==> config.mk <==
export PLATFORM = ihp-sg13g2
export DESIGN_NAME = flash_arbiter
export DESIGN_NICKNAME = d
export VERILOG_FILES = /design/src/rtl/flash_pkg.sv /design/src/rtl/flash_arbiter_rr_arb2.sv /design/src/rtl/flash_arbiter.sv
export SDC_FILE = /design/constraint.sdc
export NUM_CORES = 1
export LEC_CHECK = 0
export BUFFER_PORTS_ARGS = -buffer_cell sg13g2_buf_4
export CORE_MARGIN = 24
export CORE_UTILIZATION = 50
export CTS_BUF_LIST = sg13g2_buf_8
export DETAILED_ROUTE_END_ITERATION = 8
export PLACE_DENSITY = 0.84
export SLEW_MARGIN = 30
export SYNTH_ARGS = -nofsm -noshare
export SYNTH_HDL_FRONTEND = slang
export SYNTH_SLANG_ARGS = --single-unit
==> constraint.sdc <==
create_clock -name wb_clk -period 3.7 [get_ports wb_clk]
set_input_delay 0.185 -clock wb_clk [delete_from_list [all_inputs] [get_ports wb_clk]]
set_output_delay 0.185 -clock wb_clk [all_outputs]
set_load 0.02 [all_outputs]
==> src/rtl/flash_pkg.sv <==
// rtl/flash_pkg.sv - shared SPI flash opcodes, arbiter state encoding and byte-order helper.
// Also imported by the ibus-side flash reset sequencer.
package flash_pkg;

   localparam logic [7:0] SPI_READ      = 8'h03;
   localparam logic [7:0] SPI_RESET_EN  = 8'h66;
   localparam logic [7:0] SPI_RESET_REQ = 8'h99;

   typedef enum logic [1:0] {
      ST_IDLE  = 2'd0,
      ST_ISSUE = 2'd1,
      ST_BUSY  = 2'd2,
      ST_DONE  = 2'd3
   } arb_state_t;

   // spi_tx returns the first flash byte in [31:24]; the CPU expects it in [7:0].
   function automatic logic [31:0] byte_swap32(input logic [31:0] w);
      return {w[7:0], w[15:8], w[23:16], w[31:24]};
   endfunction

endpackage

==> src/rtl/flash_arbiter_rr_arb2.sv <==
// rtl/flash_arbiter_rr_arb2.sv - two-requester picker, round-robin or fixed m1 priority.
// last: 0 = m0 was granted most recently, 1 = m1. grant is one-hot, bit 0 = m0.
module rr_arb2 (
   input  logic [1:0] req,
   input  logic       last,
   input  logic       prio,
   output logic [1:0] grant
);

   always_comb begin
      grant = 2'b00;
      case (req)
         2'b01:   grant = 2'b01;
         2'b10:   grant = 2'b10;
         2'b11:   grant = (prio || !last) ? 2'b10 : 2'b01;
         default: grant = 2'b00;
      endcase
   end

endmodule

==> src/rtl/flash_arbiter.sv <==
// rtl/flash_arbiter.sv - shares one SPI flash read engine between the ibus (m0) and dbus (m1).
// Serialises reads, byte-swaps returned words, and absorbs masters that abandon a cycle.
module flash_arbiter
   import flash_pkg::*;
#(
   parameter logic [23:0] FLASH_BASE = 24'h100000,
   parameter bit          M1_PRIO    = 1'b0
) (
   input  logic        wb_clk,
   input  logic        wb_rst,
   input  logic [31:0] m0_adr,
   input  logic        m0_cyc,
   output logic        m0_ack,
   output logic [31:0] m0_rdt,
   input  logic [31:0] m1_adr,
   input  logic        m1_cyc,
   output logic        m1_ack,
   output logic [31:0] m1_rdt,
   output logic        spi_req,
   output logic [23:0] spi_addr,
   output logic [7:0]  spi_code,
   output logic        spi_tx_addr,
   output logic        spi_no_read,
   input  logic [31:0] spi_rdata,
   input  logic        spi_ready
);

   arb_state_t  state_q, state_d;
   logic        owner_q;      // 0 = m0, 1 = m1; also serves as last_grant
   logic [1:0]  pick;
   logic        take;
   logic        capture;
   logic [31:0] data_q;
   logic        spi_req_q;
   logic [23:0] spi_addr_q;
   logic        unused_bits;

   rr_arb2 u_arb (
      .req   ({m1_cyc, m0_cyc}),
      .last  (owner_q),
      .prio  (M1_PRIO),
      .grant (pick)
   );

   always_comb begin
      state_d = state_q;
      take    = 1'b0;
      capture = 1'b0;
      case (state_q)
         ST_IDLE: begin
            // spi_ready also gates the first issue after a reset that hit mid-transfer
            if (spi_ready && (m0_cyc || m1_cyc)) begin
               take    = 1'b1;
               state_d = ST_ISSUE;
            end
         end
         ST_ISSUE: state_d = ST_BUSY;
         ST_BUSY: begin
            if (spi_ready) begin
               capture = 1'b1;
               state_d = ST_DONE;
            end
         end
         ST_DONE:  state_d = ST_IDLE;
         default:  state_d = ST_IDLE;
      endcase
   end

   always_ff @(posedge wb_clk or posedge wb_rst) begin
      if (wb_rst) begin
         state_q    <= ST_IDLE;
         owner_q    <= 1'b1;
         data_q     <= '0;
         spi_req_q  <= 1'b0;
         spi_addr_q <= '0;
      end else begin
         state_q   <= state_d;
         spi_req_q <= take;
         if (take) begin
            owner_q    <= pick[1];
            spi_addr_q <= (pick[1] ? m1_adr[23:0] : m0_adr[23:0]) | FLASH_BASE;
         end
         if (capture) begin
            data_q <= byte_swap32(spi_rdata);
         end
      end
   end

   // An abandoned cycle simply finds its cyc low in DONE and gets no ack.
   assign m0_ack = (state_q == ST_DONE) && !owner_q && m0_cyc;
   assign m1_ack = (state_q == ST_DONE) &&  owner_q && m1_cyc;
   assign m0_rdt = m0_ack ? data_q : 32'h0;
   assign m1_rdt = m1_ack ? data_q : 32'h0;

   assign spi_req     = spi_req_q;
   assign spi_addr    = spi_addr_q;
   assign spi_code    = SPI_READ;
   assign spi_tx_addr = 1'b1;
   assign spi_no_read = 1'b0;

   assign unused_bits = ^{m0_adr[31:24], m1_adr[31:24], pick[0]};

endmodule

==> reports/summary.txt, run 1 <==
hold crit path type: in -> reg
post-DP HPWL: 13700 um
Fmax: 559 MHz
Switching Power: 0.642 mW
Hold Slack: 0.145 ns
grt total ovfl: 0
final core occ: 79.3%
top cell type by total area after synthesis: dfrbpq_1
critical path class: reg -> out
I/O pins: 202
first-pass GRT wire length: 24000 um
RSZ-0062 raised after global routing: no
Clock Path Buffers: 2
worst hold endpoint: spi_addr[12]
Worst R2R Path Depth: 6
max cap viols: 0
Vert. Die Dim: 155 um
Hold Path Cell Cnt: 3
CP required: 3.51 ns
post-route minimum period: 1.79 ns
Netlist cell types: 22
Buffers on Ports: 173
top-count cell post-synth: and2_1
CTS root buf: buf_8
dpl cells: 512
Clock power frac: 19.4%
switching share of power: 24.2%
core box area: 10900 um^2
TAP cells: 0
Final Cycle Share: 48.3%
post-synthesis cell count: 329
vias in the first global route: 3088
Arr. time, crit path: 1.60 ns
synth warn: 1
Reg clk slew, reported paths: 0.03 ns
initial antenna violation count: 0
share of the synthesized area in the top cell type: 51.5%
setup ws final: 1.91 ns
post-CTS setup buffers: 0
Comb power frac: 27.3%
Critical Path Start Type: flip-flop
Initial DRT Pass Iterations: 4
sequential fraction of the synthesis area: 51.5%
Lkg Pwr: 224 nW
DR iter-0 viols: 247
top cells by area in the synthesized netlist: dfrbpq_1 51%, and2_1 10%, mux2_1 10%
reg2reg end: data_q[7]
Vias: 2899
GR Util All Layers: 9.29%
commonest cells in the netlist: 65 x and2_1, 60 x dfrbpq_1, 51 x inv_1
Worst slew margin: 90.7%
Skew-Pair Late Insertion Delay: 0.22 ns
clock tree sinks: 60
final setup fails: 0
routed length per placed instance: 30.6 um
via-per-instance ratio: 5.44
RR Startpoint: state_q[0]
Worst IR Drop VDD: 2.76 mV
Finished Layout Cells: 533
post-CTS resize count: 0
Initial Util: 52.5%
Worst-Margin Slew: 0.233 ns
final setup TNS: 0 ns
hold_sp: m0_adr[12]
R2R Setup Slk: 2.06 ns
Flop pwr share: 53.3%
Final Max Tran Viols: 0
Setup Skew: 0.00266 ns
synthesized area: 5710 um^2
DR DRC count: 0
Reg area: 2940 um^2
area of the multi-input gates: 2110 um^2
Main synth FF type: dfrbpq_1
Synth-to-Final Area Change: 51.0%
nets: 632
Post-CTS Hold Buffers: 0
ANT cells: 0
CTS tree: done
Pint: 2.01 mW
share of layout cells above drive strength 1: 35.8%
status: complete, but fails checks
cts bufs inserted: 17
Crit. End Element: output port
Power per Cell Area: 307 nW/um^2
Worst Setup Slack post-DPL: 2.06 ns
largest net degree at the start of global routing: 17
pins over their fanout limit: 1
Layout fillers: 455
Hold Vio Cnt, Final: 0
gp weighted congestion: 0.609
routed wire length: 16300 um
die width: 155 um
Rows: 27
failing checks: fanout limit
CP max FO: 8
post-synthesis register bit count: 60
die area: 24000 um^2
mean post-synth cell area: 17.3 um^2
# H-tree levels: 4
antenna-violating nets left: 0
layout make-up:
type                       count  share of cell area [%]
clock buffer                  17                    4.65
clock inverter                 4                   0.253
inverter                      51                    3.22
multi-input combinational    178                    24.4
sequential                    60                    34.1
tie                           10                   0.842
timing repair buffer         213                    32.5
cells in the final DEF (no fill, tap or decap):
| cell type | n |
|---|---|
| a21o_1 | 1 |
| a21oi_1 | 1 |
| a221oi_1 | 23 |
| and2_1 | 65 |
| and4_1 | 2 |
| buf_1 | 40 |
| buf_4 | 173 |
| buf_8 | 17 |
| dfrbpq_1 | 60 |
| inv_1 | 55 |
| mux2_1 | 32 |
| nand2b_1 | 25 |
| nor2_1 | 1 |
| nor2b_1 | 1 |
| nor4_1 | 23 |
| nor4_2 | 1 |
| or2_1 | 1 |
| or3_1 | 1 |
| tiehi | 3 |
| tielo | 7 |
| xor2_1 | 1 |
kinds of logic after synthesis:
family / Yosys count / share of synthesized area (%)
other: 2 / 0.254
flip-flops: 60 / 51.5
buffers and inverters: 89 / 11.3
multiplexers: 32 / 10.2
AO/OA/AOI/OAI: 25 / 6.23
XOR/XNOR: 1 / 0.254
AND/OR/NAND/NOR: 120 / 20.2
stage by stage:
step                power [mW]  instance area, um^2
floorplan                 1.80                 5770
global placement          2.11                 8200
detailed placement        2.14                 8200
CTS                       2.67                 8620
global route              2.77                 8620
finish                    2.65                 8620
worst max-delay path: stages (launching register included):
cell,delay (ns)
dfrbpq_1,0.26
buf_1,0.21
and4_1,0.31
buf_1,0.19
buf_1,0.18
and2_1,0.13
buf_4,0.10
state kept, by name (all words and copies together), names as in the netlist:
name	count
owner_q	1
data_q	32
state_q	2
spi_addr	24
spi_req	1
power groups by stage:
stage                     registers (mW)  clock network, mW  logic [mW]
after global routing                1.44              0.546       0.780
final                               1.41              0.515       0.723
after detailed placement            1.42                  0       0.725
after CTS                           1.41              0.521       0.729
after global placement              1.41                  0       0.701
after floorplan                     1.44                  0       0.364
worst max path at each step:
stage | to | startpoint | depth (start not counted) | slack (ns)
final | m0_rdt[4] | state_q[1] | 6 | 1.91
after global routing | m0_rdt[7] | state_q[1] | 6 | 1.79
after CTS | m0_rdt[4] | state_q[1] | 6 | 1.92
after detailed placement | data_q[27] | state_q[0] | 6 | 2.06
after global placement | data_q[18] | state_q[0] | 6 | 2.10
after floorplan | data_q[0] | wb_rst | 1 | 2.25
metal layers:
| metal | up-vias | global-route usage (%) | wire length, um | part of all wire, % |
|---|---|---|---|---|
| Metal5 | - | 0 | 0 | 0 |
| Metal4 | 0 | 0 | 234 | 1.4 |
| Metal3 | 57 | 15.0 | 7400 | 45 |
| Metal2 | 1321 | 23.1 | 8660 | 53 |
| Metal1 | 1521 | - | - | - |
Power figures use the tool's default switching activity.
==> inputs of run 2 (changes only) <==
- CORE_UTILIZATION: 50 -> 42
- PLACE_DENSITY: 0.84 -> 0.75
- clock period: 3.7 -> 1.64 ns (I/O delays scaled with it)
==> reports/summary.txt, run 2 (synthesis results as in run 1) <==
status: complete, but fails checks
failing checks: fanout limit
Rows: 30 (+11%)
crit-path cells: and4_1 > buf_1 > buf_1 > and2_1 > buf_4
routed length per placed instance: 30.0 um (-1.8%)
GR Util All Layers: 8.11% (-1.2 points)
CP required: 1.56 ns (-1.95 ns)
reg2reg end: spi_addr[18]
TAP cells: 0 (unchanged)
final setup fails: 0 (unchanged)
Lkg Pwr: 362 nW (+62%)
Synth-to-Final Area Change: 51.0% (about the same)
design area: 8620 um^2 (about the same)
most used cell, CP: buf_1
hold_sp: m0_adr[23]
Hold Path Cell Cnt: 3 (unchanged)
CTS tree: done
gp weighted congestion: 0.582 (-4.5%)
Crit. End Element: output port
clock tree sinks: 60 (unchanged)
commonest cells after routing, fill and taps aside: 173 x buf_4, 65 x and2_1, 60 x dfrbpq_1, 55 x inv_1, 37 x buf_1
die width: 165 um (+6.3%)
Vert. Die Dim: 165 um (+6.3%)
critical path class: reg -> out
RR Startpoint: state_q[0]
Post-CTS Hold Buffers: 0 (unchanged)
Worst setup startpoint: state_q[1]
post-DP HPWL: 13400 um (-2.2%)
Buffers on Ports: 173 (unchanged)
Finished Layout Cells: 532 (-0.19%)
dpl cells: 511 (-0.20%)
DR DRC count: 0 (unchanged)
Initial DRT Pass Iterations: 4 (unchanged)
overall power: 5.97 mW (+130%)
# H-tree levels: 4 (unchanged)
R2R Setup Slk: 0.42 ns (-1.64 ns)
grt total ovfl: 0 (unchanged)
Critical Path Start Type: flip-flop
RSZ-0062 raised after global routing: no
max reg flops: 32 (unchanged)
Clock Path Buffers: 2 (unchanged)
initial antenna violation count: 0 (unchanged)
final core occ: 65.4% (-14 points)
post-route minimum period: 1.46 ns
largest reg by FF count: data_q
Arr. time, crit path: 1.38 ns (-0.22 ns)
share of layout cells above drive strength 1: 36.3% (+0.44 points)
Vias: 2848 (-1.8%)
ANT cells: 0 (unchanged)
commonest non-fill, non-tap cell in the layout: buf_4
Setup Skew: 0.00470 ns (+0.00204 ns)
post-CTS resize count: 0 (unchanged)
I/O pins: 202 (unchanged)
Hold Vio Cnt, Final: 0 (unchanged)
Reg clk slew, reported paths: 0.03 ns (about the same)
Power per Cell Area: 693 nW/um^2 (+130%)
core box area: 13200 um^2 (+21%)
placed inst area: 8190 um^2 (about the same)
worst hold endpoint: spi_addr[23]
vias in the first global route: 3145 (+1.8%)
max cap viols: 0 (unchanged)
cts bufs inserted: 17 (unchanged)
via-per-instance ratio: 5.35 (-1.6%)
Final Max Tran Viols: 0 (unchanged)
die area: 27100 um^2 (+13%)
Hold Slack: 0.0365 ns (-0.108 ns)
routed wire length: 16000 um (-2.0%)
Worst Setup Slack post-DPL: 0.400 ns (-1.66 ns)
antenna-violating nets left: 0 (unchanged)
largest net degree at the start of global routing: 17 (unchanged)
Worst IR Drop VDD: 16.7 mV (+510%)
final setup TNS: 0 ns (unchanged)
first-pass GRT wire length: 23700 um (-1.5%)
CP max stage cell: and4_1
Initial Util: 43.3% (-9.2 points)
CP max FO: 8 (unchanged)
nets: 631 (-0.16%)
DR iter-0 viols: 178 (-28%)
Skew-Pair Late Insertion Delay: 0.22 ns (about the same)
pins over their fanout limit: 1 (unchanged)
Critical path buffers and inverters: 3 (-1)
Worst-Margin Slew: 0.310 ns (+0.0768 ns)
post-CTS setup buffers: 0 (unchanged)
setup ws final: 0.182 ns (-1.73 ns)
Worst slew margin: 87.6% (-3.1 points)
Final Cycle Share: 88.9%
hold crit path type: in -> reg
Fmax: 686 MHz
Worst path top cell family by delay: buffers and inverters
Worst R2R Path Depth: 4 (-2)
CTS root buf: buf_8
CP max stage delay: 0.29 ns (-0.02 ns)
run 2: cell count changes in the layout (fill, tap and decap cells not counted):
cell / delta
buf_2: +2
buf_1: -3
run 2: cell type report:
class / instances / area, um^2
fillers: 665 / 4560
flip-flops and latches: 60 / 2940
repair buffers: 212 / 2800
multi-input cells: 178 / 2110
clock buffers: 17 / 401
inverters: 51 / 278
tie cells: 10 / 72.6
clock inverters: 4 / 21.8
run 2: worst register-to-register path: stages (launching register included):
cell and delay, ns:
dfrbpq_1 0.20, nand2b_1 0.20, or3_1 0.29, buf_1 0.19, a221oi_1 0.19
run 2: per-layer routing:
metal | wire, um | GRT usage [%] | part of all wire, % | vias to the layer above
Metal2 | 8430 | 20.2 | 53 | 1290
Metal3 | 7430 | 13.0 | 47 | 40
Metal1 | - | - | - | 1518
Metal4 | 116 | 0 | 0.73 | 0
Metal5 | 0 | 0 | 0 | -
run 2: report_power, final:
part	internal, mW	switching [mW]
clock network	0.758	0.414
logic	0.883	0.736
registers	2.88	0.293
total	4.53	1.44
run 2: worst max-delay path by stage:
stage	endpoint	slack (ns)	cells after the start
finish	m0_rdt[3]	0.18	5
global route	m0_rdt[3]	0.07	5
CTS	m0_rdt[3]	0.16	5
detailed placement	m0_rdt[3]	0.40	5
global placement	spi_addr[0]	0.43	4
floorplan	data_q[0]	0.30	1
==> inputs of run 3 (changes only) <==
- CORE_UTILIZATION: 42 -> 47
- PLACE_DENSITY: 0.75 -> 0.8
- clock period: 1.64 -> 1.4 ns (I/O delays scaled with it)
==> reports/summary.txt, run 3 (synthesis results as in run 1) <==
Skew-Pair Late Insertion Delay: 0.22 ns (about the same)
first-pass GRT wire length: 23300 um (-1.7%)
Lkg Pwr: 267 nW (-26%)
Fmax: 793 MHz
overall power: 7.00 mW (+17%)
RSZ-0062 raised after global routing: no
Final Max Tran Viols: 0 (unchanged)
final setup TNS: 0 ns (unchanged)
post-CTS setup buffers: 0 (unchanged)
status: complete, but fails checks
CP max FO: 8 (unchanged)
die width: 158 um (-3.9%)
critical path class: reg -> out
die area: 25000 um^2 (-7.6%)
Vias: 2859 (+0.39%)
I/O pins: 202 (unchanged)
initial antenna violation count: 0 (unchanged)
grt total ovfl: 0 (unchanged)
routed wire length: 15800 um (-1.0%)
Reg clk slew, reported paths: 0.03 ns (about the same)
Worst slew margin: 86.6% (-1.0 points)
Hold Vio Cnt, Final: 0 (unchanged)
via-per-instance ratio: 5.28 (-1.3%)
Rows: 28 (-6.7%)
area of the multi-input gates: 2110 um^2 (about the same)
Post-CTS Hold Buffers: 0 (unchanged)
core box area: 11600 um^2 (-12%)
commonest non-fill, non-tap cell in the layout: buf_4
Worst-Margin Slew: 0.336 ns (+0.0259 ns)
Power per Cell Area: 807 nW/um^2 (+16%)
max cap viols: 0 (unchanged)
# H-tree levels: 4 (unchanged)
largest reg by FF count: data_q
gp weighted congestion: 0.576 (-1.0%)
Vert. Die Dim: 158 um (-3.9%)
largest net degree at the start of global routing: 17 (unchanged)
Initial DRT Pass Iterations: 4 (unchanged)
routed length per placed instance: 29.2 um (-2.7%)
DR DRC count: 0 (unchanged)
cts bufs inserted: 17 (unchanged)
pins over their fanout limit: 1 (unchanged)
clock tree sinks: 60 (unchanged)
max reg flops: 32 (unchanged)
nets: 640 (+1.4%)
Synth-to-Final Area Change: 52.1%
Crit. End Element: output port
hold crit path type: in -> reg
CTS tree: done
Worst IR Drop VDD: 14.0 mV (-16%)
Clock Path Buffers: 2 (unchanged)
post-DP HPWL: 13400 um (-0.20%)
GR Util All Layers: 8.59% (+0.49 points)
TAP cells: 0 (unchanged)
Buffers on Ports: 173 (unchanged)
Setup Skew: 0.00227 ns (-0.00243 ns)
Reg area: 2940 um^2 (unchanged)
commonest cells after routing, fill and taps aside: 173 x buf_4, 65 x and2_1, 60 x dfrbpq_1, 55 x inv_1, 47 x buf_1
Final Cycle Share: 90.0%
vias in the first global route: 3183 (+1.2%)
Critical Path Start Type: flip-flop
DR iter-0 viols: 157 (-12%)
post-route minimum period: 1.26 ns
antenna-violating nets left: 0 (unchanged)
CP required: 1.33 ns (-0.23 ns)
post-CTS resize count: 0 (unchanged)
ANT cells: 0 (unchanged)
final setup fails: 0 (unchanged)
Arr. time, crit path: 1.19 ns (-0.19 ns)
Finished Layout Cells: 541 (+1.7%)
dpl cells: 520 (+1.8%)
Initial Util: 49.1% (+5.7 points)
failing checks: fanout limit
Layout fillers: 515 (-23%)
share of layout cells above drive strength 1: 35.7% (-0.60 points)
CTS root buf: buf_8
-- run 3: cell types whose count changed in the layout (fill, tap and decap cells not counted) --
cell	change
and4_1	-1
and4_2	+1
buf_1	+10
buf_2	-1
-- run 3: report_power, final --
part / internal (mW) / total (mW) / switching (mW)
sequential: 3.38 / 3.74 / 0.357
clock: 0.888 / 1.37 / 0.480
combinational: 1.04 / 1.90 / 0.856
total: 5.31 / 7.00 / 1.69
-- run 3: per-stage QoR --
step / cell area [um^2] / hold slack (ns) / utilization, % / setup WS [ns]
after detailed placement: 8260 / 0.255 / 71.0 / 0.167
after floorplan: 5770 / 0.185 / - / 0.0695
after global routing: 8680 / 0.00343 / 74.6 / 0.0229
after CTS: 8680 / 0.0233 / 74.6 / 0.0857
after global placement: 8260 / 0.251 / 71.0 / 0.209
final: 8680 / 0.0296 / 74.6 / 0.140
-- run 3: cell type report --
class                      count  share of cell area (%)
sequential                    60                    33.9
timing repair buffer         221                    33.0
multi-input combinational    178                    24.3
clock buffer                  17                    4.62
inverter                      51                    3.20
tie                           10                   0.836
clock inverter                 4                   0.251
-- run 3: routing by layer --
| metal | wire, um | up-vias | part of all wire, % | track usage, % |
|---|---|---|---|---|
| Metal5 | 0 | - | 0 | 0 |
| Metal4 | 81 | 0 | 0.51 | 0 |
| Metal3 | 7080 | 23 | 45 | 13.8 |
| Metal2 | 8650 | 1304 | 55 | 21.4 |
| Metal1 | - | 1532 | - | - |
-- run 3: worst max-delay path: stages (launching register included) --
cell and delay [ns]:
dfrbpq_1 0.21, inv_1 0.04, and4_1 0.26, buf_1 0.21
and2_1 0.14, buf_4 0.11
-- run 3: worst paths after layout --
path / start / to / slack (ns) / depth (start not counted)
max: owner_q / m1_rdt[9] / 0.14 / 5
min: m0_adr[5] / spi_addr[5] / 0.03 / 3
max reg2reg: state_q[0] / spi_addr[11] / 0.16 / 4
min reg2reg: spi_addr[20] / spi_addr[20] / 0.29 / 1
max in group asynchronous: wb_rst / spi_addr[15] / 0.80 / 4
min in group asynchronous: wb_rst / owner_q / 0.29 / 3
